==> src/rtl/cnn_tile_seq.sv <==
// Tile-loop sequencer for a convolution layer: walks row, col, output-channel tile,
// input-channel tile and kernel taps, emitting one beat per accepted handshake.
module cnn_tile_seq #(
  parameter int N_p  = 4,
  parameter int M_p  = 4,
  parameter int K_p  = 2,
  parameter int R_p  = 16,
  parameter int C_p  = 16,
  parameter int S_p  = 1,
  parameter int Tn_p = 2,
  parameter int Tm_p = 2,
  localparam int RW  = (R_p > 1) ? $clog2(R_p) : 1,
  localparam int CW  = (C_p > 1) ? $clog2(C_p) : 1,
  localparam int TOW = $clog2(M_p) + 1,
  localparam int TIW = $clog2(N_p) + 1,
  localparam int KW  = $clog2(K_p) + 1,
  localparam int IW  = $clog2(S_p * R_p + K_p) + 1
) (
  input  logic            clk,
  input  logic            reset,
  input  logic            start_i,
  input  logic            ready_i,
  output logic            valid_o,
  output logic [RW-1:0]   row_o,
  output logic [CW-1:0]   col_o,
  output logic [TOW-1:0]  to_o,
  output logic [TIW-1:0]  ti_o,
  output logic [KW-1:0]   ki_o,
  output logic [KW-1:0]   kj_o,
  output logic [IW-1:0]   in_row_o,
  output logic [IW-1:0]   in_col_o,
  output logic            pad_o,
  output logic [Tn_p-1:0] n_mask_o,
  output logic [Tm_p-1:0] m_mask_o,
  output logic            first_o,
  output logic            last_o,
  output logic            busy_o,
  output logic            done_o
);

  typedef enum logic [1:0] {S_IDLE, S_RUN, S_DONE} state_t;
  state_t r_state;

  logic w_kj_wrap, w_ki_wrap, w_ti_wrap, w_to_wrap, w_col_wrap, w_row_wrap;
  logic w_final, w_load;
  logic [RW-1:0]   w_row_n;
  logic [CW-1:0]   w_col_n;
  logic [TOW-1:0]  w_to_n;
  logic [TIW-1:0]  w_ti_n;
  logic [KW-1:0]   w_ki_n, w_kj_n;
  logic [IW-1:0]   w_in_row, w_in_col;
  logic            w_pad, w_first, w_last;
  logic [Tn_p-1:0] w_nmask;
  logic [Tm_p-1:0] w_mmask;

  // Next beat: zeros when launching from IDLE, otherwise a ripple carry from kj upward.
  always_comb begin
    w_kj_wrap  = (int'(kj_o) == K_p - 1);
    w_ki_wrap  = (int'(ki_o) == K_p - 1);
    w_ti_wrap  = (int'(ti_o) + Tn_p >= N_p);
    w_to_wrap  = (int'(to_o) + Tm_p >= M_p);
    w_col_wrap = (int'(col_o) == C_p - 1);
    w_row_wrap = (int'(row_o) == R_p - 1);
    w_final    = w_kj_wrap && w_ki_wrap && w_ti_wrap && w_to_wrap && w_col_wrap && w_row_wrap;
    w_load     = ((r_state == S_IDLE) && start_i) ||
                 ((r_state == S_RUN) && ready_i && !w_final);
    w_row_n = '0;
    w_col_n = '0;
    w_to_n  = '0;
    w_ti_n  = '0;
    w_ki_n  = '0;
    w_kj_n  = '0;
    if (r_state == S_RUN) begin
      w_row_n = row_o;
      w_col_n = col_o;
      w_to_n  = to_o;
      w_ti_n  = ti_o;
      w_ki_n  = ki_o;
      w_kj_n  = w_kj_wrap ? '0 : kj_o + KW'(1);
      if (w_kj_wrap) begin
        w_ki_n = w_ki_wrap ? '0 : ki_o + KW'(1);
        if (w_ki_wrap) begin
          w_ti_n = w_ti_wrap ? '0 : ti_o + TIW'(Tn_p);
          if (w_ti_wrap) begin
            w_to_n = w_to_wrap ? '0 : to_o + TOW'(Tm_p);
            if (w_to_wrap) begin
              w_col_n = w_col_wrap ? '0 : col_o + CW'(1);
              if (w_col_wrap) w_row_n = w_row_wrap ? '0 : row_o + RW'(1);
            end
          end
        end
      end
    end
    w_in_row = IW'(S_p) * IW'(w_row_n) + IW'(w_ki_n);
    w_in_col = IW'(S_p) * IW'(w_col_n) + IW'(w_kj_n);
    w_pad    = (int'(w_in_row) >= R_p) || (int'(w_in_col) >= C_p);
    w_nmask  = '0;
    for (int n = 0; n < Tn_p; n++) w_nmask[n] = (int'(w_ti_n) + n < N_p);
    w_mmask  = '0;
    for (int m = 0; m < Tm_p; m++) w_mmask[m] = (int'(w_to_n) + m < M_p);
    w_first  = (w_ti_n == '0) && (w_ki_n == '0) && (w_kj_n == '0);
    w_last   = (int'(w_ti_n) + Tn_p >= N_p) && (int'(w_ki_n) == K_p - 1) &&
               (int'(w_kj_n) == K_p - 1);
  end

  always_ff @(posedge clk or negedge reset) begin
    if (!reset) begin
      r_state  <= S_IDLE;
      valid_o  <= 1'b0;
      busy_o   <= 1'b0;
      done_o   <= 1'b0;
      row_o    <= '0;
      col_o    <= '0;
      to_o     <= '0;
      ti_o     <= '0;
      ki_o     <= '0;
      kj_o     <= '0;
      in_row_o <= '0;
      in_col_o <= '0;
      pad_o    <= 1'b0;
      n_mask_o <= '1;
      m_mask_o <= '1;
      first_o  <= 1'b0;
      last_o   <= 1'b0;
    end else begin
      case (r_state)
        S_IDLE: if (start_i) begin
          r_state <= S_RUN;
          valid_o <= 1'b1;
          busy_o  <= 1'b1;
        end
        S_RUN: if (ready_i && w_final) begin
          r_state <= S_DONE;
          valid_o <= 1'b0;
          done_o  <= 1'b1;
        end
        S_DONE: begin
          r_state <= S_IDLE;
          done_o  <= 1'b0;
          busy_o  <= 1'b0;
        end
        default: r_state <= S_IDLE;
      endcase
      if (w_load) begin
        row_o    <= w_row_n;
        col_o    <= w_col_n;
        to_o     <= w_to_n;
        ti_o     <= w_ti_n;
        ki_o     <= w_ki_n;
        kj_o     <= w_kj_n;
        in_row_o <= w_in_row;
        in_col_o <= w_in_col;
        pad_o    <= w_pad;
        n_mask_o <= w_nmask;
        m_mask_o <= w_mmask;
        first_o  <= w_first;
        last_o   <= w_last;
      end
    end
  end

endmodule

==> config.mk <==
export PLATFORM = ihp-sg13g2
export DESIGN_NAME = cnn_tile_seq
export DESIGN_NICKNAME = d
export VERILOG_FILES = /design/src/rtl/cnn_tile_seq.sv
export SDC_FILE = /design/constraint.sdc
export NUM_CORES = 1
export LEC_CHECK = 0
export BUFFER_PORTS_ARGS = -buffer_cell sg13g2_buf_2
export CAP_MARGIN = 20
export CORE_UTILIZATION = 25
export DETAILED_ROUTE_END_ITERATION = 7
export PLACE_DENSITY = 0.38
export SYNTH_ARGS = -nofsm -noshare
export SYNTH_HDL_FRONTEND = slang
export SYNTH_SLANG_ARGS = --single-unit
==> constraint.sdc <==
create_clock -name clk -period 1.8 [get_ports clk]
set_input_delay 0.18 -clock clk [delete_from_list [all_inputs] [get_ports clk]]
set_output_delay 0.18 -clock clk [all_outputs]
set_load 0.05 [all_outputs]
## Yosys cells after proc, flatten, opt, wreduce, memory -nomap -nowiden

Cells that the tools add are included.

| word-level totals | value |
|---|---|
| flip-flop bits (word level) | 42 |
| input bits | 4 |
| word-level logic and storage cells | 112 |
| output and inout port bits | 40 |

| cells by class | value |
|---|---|
| equal/unequal tests | 10 |
| $add $sub $neg | 13 |
| reduce and logical (&&, ||, !) cells | 27 |
| multiplexer cells | 36 |
| magnitude comparators | 9 |

Operators with widths:

| operator | count |
|---|---|
| $mux 4 | 13 |
| $mux 3 | 9 |
| $mux 2 | 7 |
| $logic_and 1x1->1 | 13 |
| $add 3x2->4 const B | 3 |
| $ge 4x3->1 const B | 3 |
| $add 4x2->5 | 2 |
| $eq 2x2->1 const B | 5 |
| $ge 5x5->1 const B | 2 |
| $add 3x1->4 const B | 2 |
| $add 4x1->4 const B | 2 |
| $eq 4x1->1 const B | 2 |
| $lt 4x3->1 const B | 2 |
| $add 3x2->3 const B | 2 |
| $logic_not 2->1 | 3 |
| $lt 3x3->1 const B | 2 |
| $pmux 1 s2 | 3 |
| $reduce_and 2->1 | 3 |
| $reduce_bool 2->1 | 3 |
| $add 2x1->2 const B | 2 |
| $pmux 2 s2 | 1 |
| $logic_not 3->1 | 1 |
| $mux 1 | 3 |
| $reduce_and 3->1 | 1 |
| other kinds (5) | 6 |

## Depth between registers and ports, before layout

Gate-level depths: netlist of run 1.

| logic depth | value |
|---|---|
| depth after elaboration | 11 |
| mapped depth | 10 |
| gate-level depth less buffers | 7 |

## Least setup slack after synthesis of run 1

OpenSTA, ideal clock, no wires.

| timing | value |
|---|---|
| path kind | register to register |
| start point | register col_o[2] |
| end point | register ki_o[0] |
| path slack | 0.173 ns |
| data arrival time | 1.507 ns |
| path buffers | 3 |
| data required time | 1.680 ns |
| stages on the path, launching flop included | 11 |
| library setup time | 0.120 ns |
| clock period less this slack | 1.627 ns |
| cells stage by stage | dfrbpq_1 -> buf_8 -> and4_2 -> and3_1 -> nand4_1 -> nand3_1 -> a21o_1 -> buf_8 -> buf_16 -> nor3_2 -> a21o_1 |

| between the ends | value |
|---|---|
| cells in the longest elaborated chain, start to end | 6 |

RTL lines:

| element | RTL line | source |
|---|---|---|
| from (decl) | 25 | `output logic [CW-1:0] col_o,` |
| from (signal assigned) | 146 | `col_o <= w_col_n;` |
| $eq 4x1->1 | 62 | `w_col_wrap = (int'(col_o) == C_p - 1);` |
| $logic_and 1x1->1 (2 in a row) | 64 | `w_final = w_kj_wrap && w_ki_wrap && w_ti_wrap && w_to_wrap && w_col_wrap && w_row_wrap;` |
| $logic_not 1->1 | 66 | `((r_state == S_RUN) && ready_i && !w_final);` |
| $logic_and 1x1->1 | 66 |  |
| $logic_or 1x1->1 | 65 | `w_load = ((r_state == S_IDLE) && start_i) \|\|` |
| to (signal assigned) | 149 | `ki_o <= w_ki_n;` |
| to (decl) | 28 | `output logic [KW-1:0] ki_o,` |

No other way between the ends.
A chain may end at the register's enable or synchronous reset.

## Final worst setup path of run 1

| timing | value |
|---|---|
| start point | register col_o[3] |
| end point | register to_o[1] |

| between the ends | value |
|---|---|
| cells in the longest elaborated chain, start to end | 6 |

RTL lines:

| element | RTL line | source |
|---|---|---|
| $eq 4x1->1 | 62 |  |
| $logic_and 1x1->1 (2 in a row) | 64 |  |
| $logic_not 1->1 | 66 |  |
| $logic_and 1x1->1 | 66 |  |
| $logic_or 1x1->1 | 65 |  |
| to (signal assigned) | 147 | `to_o <= w_to_n;` |
| to (decl) | 26 | `output logic [TOW-1:0] to_o,` |

No other way between the ends.

==> results of run 1 <==
synthesized netlist by cell type:
library cell | instances | area [sq um]
and3_1 | 3 | 38.1
a21oi_1 | 16 | 145
nand4_1 | 4 | 43.5
o21ai_1 | 29 | 263
a22oi_1 | 5 | 54.2
or2_2 | 2 | 21.8
nand3b_1 | 3 | 38.1
inv_1 | 18 | 98.0
mux2_1 | 3 | 54.4
nor2b_1 | 3 | 27.2
or3_2 | 1 | 14.5
dfrbpq_1 | 40 | 1960
xor2_1 | 6 | 87.1
tielo | 1 | 7.26
a221oi_1 | 1 | 14.5
or2_1 | 2 | 18.1
nand3_1 | 9 | 81.6
nand2b_2 | 2 | 29.0
and4_2 | 1 | 16.3
nor2_1 | 11 | 79.8
buf_8 | 6 | 142
nand2b_1 | 4 | 36.3
xnor2_1 | 4 | 58.1
nor3_1 | 9 | 81.6
a21o_1 | 14 | 178
buf_1 | 6 | 43.5
buf_4 | 1 | 14.5
nand2_1 | 22 | 160
nor3_2 | 1 | 16.3
or4_1 | 2 | 29.0
nor4_2 | 2 | 43.5
and2_1 | 8 | 72.6
a21oi_2 | 1 | 14.5
buf_16 | 1 | 45.4
nor4_1 | 2 | 21.8
layer usage:
metal,track usage (%),share of wire [%],vias to the layer above
Metal5,0,0,-
Metal4,0,0.85,0
Metal3,8.50,47,14
Metal2,11.2,52,842
Metal1,-,-,1011
power by group through the flow:
stage	clock, mW	combinational, mW	sequential, mW
floorplan	0	0.262	1.53
global route	0.443	0.610	1.38
finish	0.389	0.556	1.37
detailed placement	0	0.564	1.38
global placement	0	0.568	1.38
CTS	0.406	0.566	1.37
final cells by class:
type                            count  share of cell area (%)
Sequential cell                    40                    43.1
Multi-Input combinational cell    170                    38.3
Timing Repair Buffer               72                    13.2
Clock buffer                        9                    2.88
Inverter                           18                    2.16
Tie cell                            2                   0.320
critical path, delay by kind of cell, from the launching register on:
family / cells / cell delay, ns
AOI/OAI and AO/OA: 3 / 0.42
DFF: 1 / 0.25
buffers and inverters: 1 / 0.21
and+or+nand+nor: 4 / 0.62
state kept, by name (all words and copies together) (netlist names), 2 cells and up:
register and cells:
m_mask_o 2, in_col_o 5, kj_o 2, col_o 4
n_mask_o 2, to_o 3, in_row_o 5, r_state 2
ti_o 3, ki_o 2, row_o 4
kinds of logic after synthesis:
family | count (synthesis) | share of synthesized area, %
buf+inv | 32 | 8.47
compound gates | 66 | 16.5
other cells | 1 | 0.179
simple gates | 91 | 21.5
xor+xnor | 10 | 3.59
flops | 40 | 48.4
mux | 3 | 1.34
per-stage QoR:
| step | utilization [%] | hold WS [ns] |
|---|---|---|
| final | 28.7 | 0.149 |
| after global placement | 27.9 | 0.273 |
| after detailed placement | 27.9 | 0.276 |
| after CTS | 28.7 | 0.133 |
| after global routing | 28.7 | 0.117 |
| after floorplan | - | 0.263 |
how the worst max path moves through the flow:
| stage | start | end | slack (ns) | depth (start not counted) |
|---|---|---|---|---|
| floorplan | col_o[2]$_DFFE_PN0P_ | ki_o[0]$_DFFE_PN0P_ | 0.17 | 10 |
| global placement | r_state[0]$_DFFE_PN0P_ | pad_o$_DFFE_PN0P_ | 0.21 | 6 |
| detailed placement | col_o[3]$_DFFE_PN0P_ | to_o[1]$_DFFE_PN0P_ | 0.19 | 8 |
| CTS | col_o[3]$_DFFE_PN0P_ | to_o[1]$_DFFE_PN0P_ | 0.17 | 8 |
| global route | col_o[3]$_DFFE_PN0P_ | to_o[1]$_DFFE_PN0P_ | 0.01 | 8 |
| finish | col_o[3]$_DFFE_PN0P_ | to_o[1]$_DFFE_PN0P_ | 0.19 | 8 |
==> metrics.txt, run 1 <==
CP max stage delay approximately 0.25 ns; combinational fraction of design power about a quarter; Mapped Area a little over 4000 sq um; status finished, final reports clean; fin crit period 1.61 ns; total CTS buffers 9; Non-Filler Instances approximately 310; gpl congestion approximately 0.47; Clock Path Buffers 2; Metal3 routed wirelength 4230 microns; Final Cycle Share about 89%; Worst setup SP type flip-flop; clock slew at reported path FFs 0.05 ns; routed length on Metal4 between 70 and 80 microns; H-tree depth 3; clock skew 0.00570 ns; switching share of power between 20% and 30%; flop-to-flop setup slack between 0.15 and 0.2 ns; CP arrival between 1.5 and 2 ns; initial DRC count 67; Pint approximately 1.7 mW; n_taps 0; sequential share of power around 59%; Peak Freq between 0.6 and 0.7 GHz; Hold Crit Start start_i; Die Span X 162 microns; first-pass GRT wire length 13900 microns; Worst Hold Path EP valid_o$_DFFE_PN0P_; Switch Pwr 0.631 mW; initial antenna violation count 0; worst hold path depth 3; Worst Path Required 1.92 ns; Hold Path Class in2reg; Avg Cell Area, Syn between 15 and 20 sq um; Synth Instances between 200 and 250; worst-path cell chain and4_2 -> and3_1 -> nand4_1 -> nand3_1 -> a21o_1 -> buf_1 -> a21o_1 -> a21o_1; CP most frequent cell a21o_1; r2r worst-path depth 8; setup TNS 0 ns; unrepaired setup endpoints after global routing no; Multi-input gate area between 1500 and 2000 sq um; Post-DRT Antenna Nets 0; final setup violation count 0; Area Growth Syn to Fin 12.2%; Tot Pwr approximately 2.3 mW; Crit. End Element flip-flop; worst reg2reg endpoint to_o[1]$_DFFE_PN0P_; Slew HR between 80% and 90%; DR vias/cell approximately 6; Pleak just over 700 nW; Post-CTS Setup Repair Bufs 0; kind of critical path reg2reg; max-cap violation count 0; CP max-delay cell dfrbpq_1; power per standard cell area ~510 nW/um^2; DR vias ~1900; Antenna diodes 0; Routed Metal2 length between 4000 and 5000 microns; peak supply drop 2750 uV; Seq cells post-synth 40; fill count between 1000 and 1500; initial core utilization between 20% and 30%; Port Buffer Count between 40 and 50; worst skew pair latency 0.23 ns; GRT Total Usage under 10%; DRT Wirelength roughly 9000 microns; Hold Vio Cnt, Final 0; Die Area between 20000 and 30000 sq um; Tightest Pin Transition around 0.37 ns; Final #Nets ~320; commonest non-fill, non-tap cell in the layout buf_2; Yosys cell types 35; pins over their fanout limit 0; CTS tree built; Critical R2R Launch col_o[3]$_DFFE_PN0P_; grt ovf 0; core region area 15800 sq um; IO Count 44; Post-Layout Inst Area 4540 sq um; num rows 33; pre-CTS WS approximately 0.19 ns; Slew Limit Fails 0; CTS Sinks 40; vias in the first global route slightly above 2000; setup ws final 0.190 ns; clock power share 16.8%; Avg WL per Cell 28.8 microns; largest net degree at the start of global routing 9; Placed Cells incl. Taps between 300 and 400; register area ~2000 sq um; drt drc 0; sequential share of the synthesized area between 40% and 50%; Crit Path Max Fanout 7; post-DP HPWL 7100 microns; Cell Area, Placed roughly 4400 sq um; most frequent cells in the layout buf_2 (43), dfrbpq_1 (40), o21ai_1 (29), buf_1 (29), nand2_1 (22); Die Y ~160 microns; Pre-antenna DRT Iters 4; cts repair resizes 0; Post-CTS Hold Buffers 0; synth warn 1; share of layout cells above drive strength 1 about a fifth; Root Buffer buf_4
(Power assumes the default switching activity.)
==> run 2: changes to the inputs <==
SETUP_SLACK_MARGIN = 0.5   (was unset)
==> run 2 against run 1 <==
Global-route usage is 0.16 points higher. Final area grew 15%. Critical endpoint is now col_o[3]$_DFFE_PN0P_. Critical path depth rose by 2. Largest power group unchanged. Hold slack lost 0.015 ns. Critical path type unchanged.
==> metrics.txt, run 2 (synthesis gave the netlist of run 1 again) <==
fin crit period 1.38 ns (was 1.61 ns); pins over their fanout limit 0 (unchanged); DR vias 2081 (was 1867); Pleak 682 nW (was 712 nW); Placed Cells incl. Taps 299 (was 302); total CTS buffers 9 (unchanged); Area Growth Syn to Fin 29.3% (was 12.2%); Peak Freq 0.724 GHz (was 0.621 GHz); Critical R2R Launch ki_o[1]$_DFFE_PN0P_ (was col_o[3]$_DFFE_PN0P_); initial core utilization 25.6% (unchanged); worst skew pair latency 0.24 ns (was 0.23 ns); vias in the first global route 2242 (was 2031); GRT Total Usage 5.02% (was 4.86%); Crit Path Max Fanout 5 (was 7); CP top delay family buffers and inverters (was simple AND/OR/NAND/NOR gates); status finished, final reports clean (unchanged); worst-path cell chain nand2b_2 -> buf_1 -> nor4_2 -> buf_2 -> buf_1 -> buf_1 -> and2_1 -> a21oi_1 -> o21ai_1 -> o21ai_1 (was and4_2 -> and3_1 -> nand4_1 -> nand3_1 -> a21o_1 -> buf_1 -> a21o_1 -> a21o_1); CP arrival 1.50 ns (was 1.73 ns); Pint 1.81 mW (was 1.68 mW); Routed Metal2 length 4920 microns (was 4670 microns); Slew HR 90.7% (was 85.4%); Non-Filler Instances 362 (was 311); routed length on Metal4 70 microns (was 76 microns); share of layout cells above drive strength 1 31.5% (was 19.9%); CTS Sinks 40 (unchanged); unrepaired setup endpoints after global routing yes (was no); Worst Hold Path EP valid_o$_DFFE_PN0P_ (unchanged); num rows 33 (unchanged); CTS tree built (unchanged); CP max stage delay 0.19 ns (was 0.25 ns); worst path bufs/invs 4 (was 1); Crit. End Element flip-flop (unchanged); Die Span X 162 microns (unchanged); Final Cycle Share 76.7% (was 89.4%); Hold Path Class in2reg (unchanged); Die Area 26300 sq um (unchanged); Worst setup SP type flip-flop (unchanged); CP max-delay cell dfrbpq_2 (was dfrbpq_1); clock skew 0.00915 ns (was 0.00570 ns); clock power share 17.7% (was 16.8%); Die Y 162 microns (unchanged); worst reg2reg endpoint col_o[3]$_DFFE_PN0P_ (was to_o[1]$_DFFE_PN0P_); n_taps 0 (unchanged); post-DP HPWL 6770 microns (was 7100 microns); max-cap violation count 0 (unchanged); initial antenna violation count 0 (unchanged); DR vias/cell 5.75 (was 6.00); initial DRC count 73 (was 67); combinational fraction of design power 26.5% (was 24.1%); Slew Limit Fails 0 (unchanged); Avg WL per Cell 25.9 microns (was 28.8 microns); Clock Path Buffers 2 (unchanged); gpl congestion 0.468 (was 0.466); switching share of power 27.2% (was 27.3%); core region area 15800 sq um (unchanged); IO Count 44 (unchanged); Hold Vio Cnt, Final 0 (unchanged); Metal3 routed wirelength 4380 microns (was 4230 microns); H-tree depth 3 (unchanged); clock slew at reported path FFs 0.05 ns (about the same); Largest regs in_col_o x5, in_row_o x5 (unchanged); Antenna diodes 0 (unchanged); final setup violation count 0 (unchanged); Post-DRT Antenna Nets 0 (unchanged); worst hold path depth 3 (unchanged); DRT Wirelength 9370 microns (was 8970 microns); sequential share of power 55.8% (was 59.1%); setup TNS 0 ns (unchanged); WHS 0.134 ns (was 0.149 ns); Pre-antenna DRT Iters 4 (unchanged); r2r worst-path depth 10 (was 8); Port Buffer Count 41 (unchanged); power per standard cell area 476 nW/um^2 (was 509 nW/um^2); drt drc 0 (unchanged); kind of critical path reg2reg (unchanged); commonest non-fill, non-tap cell in the layout buf_1 (was buf_2); Root Buffer buf_4 (unchanged); Worst Path Required 1.92 ns (about the same); most frequent cells in the layout buf_1 (57), buf_2 (55), o21ai_1 (29) (was buf_2 (43), dfrbpq_1 (40), o21ai_1 (29), buf_1 (29), nand2_1 (22)); largest net degree at the start of global routing 9 (unchanged); Tightest Pin Transition 0.234 ns (was 0.367 ns); flop-to-flop setup slack 0.42 ns (was 0.19 ns); peak supply drop 5620 uV (was 2750 uV); Switch Pwr 0.677 mW (was 0.631 mW); Final #Nets 362 (was 317); grt ovf 0 (unchanged); Hold Crit Start start_i (unchanged); max layer used Metal4 (unchanged); CP most frequent cell buf_1 (was a21o_1); first-pass GRT wire length 14600 microns (was 13900 microns)
==> run 2: changes by cell type in the layout (fill, tap and decap cells not counted), moves of 10 or more <==
cell,before,now
dfrbpq_1,40,27
buf_8,0,10
dfrbpq_2,0,13
buf_2,43,55
buf_1,29,57
==> run 2: area by class of cell <==
type | instances | area, sq um
fill | 1093 | 10600
sequential | 40 | 1980
multi-input combinational | 170 | 1810
timing repair buffer | 117 | 1150
clock buffer | 15 | 174
inverter | 18 | 99.8
tie | 2 | 14.5
==> run 2: what timing repair did <==
item | CTS | global route
gates resized for setup | 26 | 22
pin swaps | 26 | 19
endpoints found under the setup margin | 36 | 38
hold buffers | 0 | 0
endpoints found under the hold margin | 0 | 0
setup buffers | 33 | 15
gates cloned | 0 | 0
==> run 2: worst max path at each step <==
stage,start,to,slack (ns),depth (start not counted)
final,ki_o[1]$_DFFE_PN0P_,col_o[3]$_DFFE_PN0P_,0.42,10
after global placement,row_o[0]$_DFFE_PN0P_,n_mask_o[1]$_DFFE_PN1P_,0.26,9
after floorplan,col_o[2]$_DFFE_PN0P_,in_col_o[2]$_DFFE_PN0P_,0.29,10
after global routing,ki_o[1]$_DFFE_PN0P_,first_o$_DFFE_PN0P_,0.32,8
after CTS,row_o[0]$_DFFE_PN0P_,to_o[1]$_DFFE_PN0P_,0.43,8
after detailed placement,row_o[0]$_DFFE_PN0P_,n_mask_o[1]$_DFFE_PN1P_,0.24,9
==> run 2: per-layer routing <==
metal	GRT usage, %	vias to the layer above
Metal1	-	1102
Metal2	11.7	959
Metal3	8.58	20
Metal4	0.104	0
Metal5	0	-
==> run 2: through the flow <==
stage	total power [mW]	cell area (sq um)	utilization (%)	setup WS, ns
6_report	2.49	5230	33.1	0.419
3_3_place_gp	1.96	4410	27.9	0.257
4_1_cts	2.46	4960	31.4	0.432
3_5_place_dp	1.96	4410	27.9	0.236
2_1_floorplan	1.80	4080	-	0.289
5_1_grt	2.62	5230	33.1	0.315
==> run 2: worst register-to-register path, stage delays in order (launching register included) <==
cell	delay (ns)
dfrbpq_2	0.19
nand2b_2	0.13
buf_1	0.10
nor4_2	0.13
buf_2	0.12
buf_1	0.09
buf_1	0.13
and2_1	0.15
a21oi_1	0.08
o21ai_1	0.10
o21ai_1	0.05
==> run 2: power by group through the flow <==
stage          clock, mW  sequential [mW]  combinational [mW]
2_1_floorplan          0             1.54               0.263
3_3_place_gp           0             1.40               0.560
3_5_place_dp           0             1.40               0.554
4_1_cts            0.457             1.39               0.617
5_1_grt            0.496             1.40               0.722
6_report           0.441             1.39               0.659
==> run 3: changes to the inputs <==
PLACE_DENSITY = 0.39   (was 0.38)
clock period = 1.2 ns   (was 1.8 ns; I/O delays follow)
==> run 3 against run 2 <==
The run now ends with negative setup slack unresolved. Register-to-register slack got worse by 0.61 ns. Critical path depth unchanged. Final area increased by 35%. Clock power increased by 53%. Global-route usage increased by 0.38 points. Sequential cell count unchanged. Via count increased by 7.8%. Non-clock buffer count increased by 52. Sequential power increased by 50%. Critical path type unchanged. Critical endpoint is now m_mask_o[1]$_DFFE_PN1P_. Largest cell class is now buffers.
==> metrics.txt, run 3 (synthesis gave the netlist of run 1 again) <==
Largest regs in_col_o x5, in_row_o x5 (unchanged); post-DP HPWL 7620 microns (was 6770 microns); Avg WL per Cell 24.8 microns (was 25.9 microns); Pre-antenna DRT Iters 4 (unchanged); Post-Layout Inst Area 7060 sq um (was 5230 sq um); Die Y 162 microns (unchanged); core region area 15800 sq um (unchanged); fin crit period 1.39 ns (was 1.38 ns); kind of critical path reg2reg (unchanged); Final Cycle Share 116% (was 76.7%); Crit. End Element flip-flop (unchanged); Worst setup SP type flip-flop (unchanged); Antenna diodes 0 (unchanged); power per standard cell area 625 nW/um^2 (was 476 nW/um^2); Tightest Pin Transition 0.222 ns (was 0.234 ns); Final #Nets 414 (was 362); Area Growth Syn to Fin 74.5% (was 29.3%); unrepaired setup endpoints after global routing yes (unchanged); status finished, violations left (was finished, final reports clean); max-cap violation count 0 (unchanged); total CTS buffers 9 (unchanged); IO Count 44 (unchanged); DRT Wirelength 10300 microns (was 9370 microns); Hold Vio Cnt, Final 0 (unchanged); Post-CTS Hold Buffers 0 (unchanged); peak supply drop 17100 uV (was 5620 uV); Port Buffer Count 41 (unchanged); initial core utilization 25.6% (unchanged); Non-Filler Instances 415 (was 362); WHS 0.0940 ns (was 0.134 ns); commonest non-fill, non-tap cell in the layout buf_1 (unchanged); CTS Sinks 40 (unchanged); drt drc 0 (unchanged); Slew HR 91.1% (was 90.7%); first-pass GRT wire length 15600 microns (was 14600 microns); final setup violation count 38 (was 0); clock slew at reported path FFs 0.05 ns (about the same); worst skew pair latency 0.24 ns (about the same); gpl congestion 0.469 (was 0.468); Worst Path Required 1.32 ns (was 1.92 ns); H-tree depth 3 (unchanged); num rows 33 (unchanged); clock skew 0.00917 ns (was 0.00915 ns); Crit Path Max Fanout 7 (was 5); Root Buffer buf_4 (unchanged); pins over their fanout limit 0 (unchanged); pre-CTS WS -0.195 ns (was 0.236 ns); vias in the first global route 2328 (was 2242); DR vias 2244 (was 2081); violated checks negative setup slack; grt ovf 0 (unchanged); Peak Freq 0.720 GHz (was 0.724 GHz); CTS tree built (unchanged); setup ws final -0.188 ns (was 0.419 ns); share of layout cells above drive strength 1 43.1% (was 31.5%); Clock Path Buffers 2 (unchanged); Placed Cells incl. Taps 359 (was 299); DR vias/cell 5.41 (was 5.75); Die Area 26300 sq um (unchanged); CP arrival 1.51 ns (was 1.50 ns); Die Span X 162 microns (unchanged); initial DRC count 82 (was 73); flop-to-flop setup slack -0.19 ns (was 0.42 ns); Cell Area, Placed 4950 sq um (was 4410 sq um); initial antenna violation count 0 (unchanged); largest net degree at the start of global routing 9 (unchanged); n_taps 0 (unchanged); GRT Total Usage 5.39% (was 5.02%); Pleak 621 nW (was 682 nW); Slew Limit Fails 0 (unchanged); Tot Pwr 4.41 mW (was 2.49 mW); Hold Path Class in2reg (unchanged); most frequent cells in the layout buf_1 (77), buf_8 (54), dfrbpq_2 (33) (was buf_1 (57), buf_2 (55), o21ai_1 (29)); Post-DRT Antenna Nets 0 (unchanged)
==> run 3: cell count changes in the layout (fill, tap and decap cells not counted), moves of 4 or more <==
cell      change
dfrbpq_1     -20
inv_1         -4
dfrbpq_2     +20
buf_16       +18
buf_2        -32
nand2_1       -5
buf_1        +20
buf_8        +44
nand2_2       +5
==> run 3: timing repair <==
item	in CTS	in global routing
pin swaps	36	29
setup endpoints to repair	75	78
resized for setup	155	69
setup buffers	22	18
==> run 3: power breakdown <==
group	internal [mW]	switching, mW	total [mW]
Sequential	2.01	0.0795	2.09
Clock	0.341	0.332	0.673
Combinational	0.932	0.723	1.66
Total	3.28	1.14	4.41
==> run 3: worst paths after layout <==
check                                        start                 endpoint  cells past startpoint
setup / recovery              row_o[0]$_DFFE_PN0P_  m_mask_o[1]$_DFFE_PN1P_                     10
hold / removal                             start_i      valid_o$_DFFE_PN0P_                      3
setup reg to reg              row_o[0]$_DFFE_PN0P_  m_mask_o[1]$_DFFE_PN1P_                     10
hold reg to reg            in_row_o[1]$_DFFE_PN0P_  in_row_o[1]$_DFFE_PN0P_                      2
max in group asynchronous                    reset     col_o[0]$_DFFE_PN0P_                      3
min in group asynchronous                    reset  in_col_o[3]$_DFFE_PN0P_                      1
==> run 3: critical path, cell delays in order (launching register included) <==
cell	delay, ns
dfrbpq_2	0.19
and4_2	0.20
and3_1	0.14
nand4_1	0.17
nand3_1	0.10
buf_2	0.10
a21oi_2	0.09
buf_8	0.12
buf_8	0.08
nand3b_1	0.05
o21ai_1	0.05
==> run 3: final cells by class <==
| cell class | instances | area [sq um] |
|---|---|---|
| fill | 970 | 8750 |
| timing repair buffer | 169 | 2900 |
| sequential | 40 | 2020 |
| multi-input combinational | 170 | 1840 |
| clock buffer | 16 | 181 |
| inverter | 18 | 111 |
| tie | 2 | 14.5 |
==> run 3: through the flow <==
stage	utilization [%]	TNS [ns]
final	44.7	-5.49
after global routing	44.7	-8.75
after CTS	40.8	-3.12
after detailed placement	31.3	-4.93
after global placement	31.3	-3.91
after floorplan	-	-9.27
==> run 3: routing by layer <==
layer / share of wire, % / vias to the layer above / global-route usage, % / wire length (microns)
Metal5: 0 / - / 0 / 0
Metal4: 0.70 / 0 / 0 / 72
Metal3: 44 / 10 / 9.20 / 4560
Metal2: 55 / 1018 / 12.8 / 5670
Metal1: - / 1216 / - / -
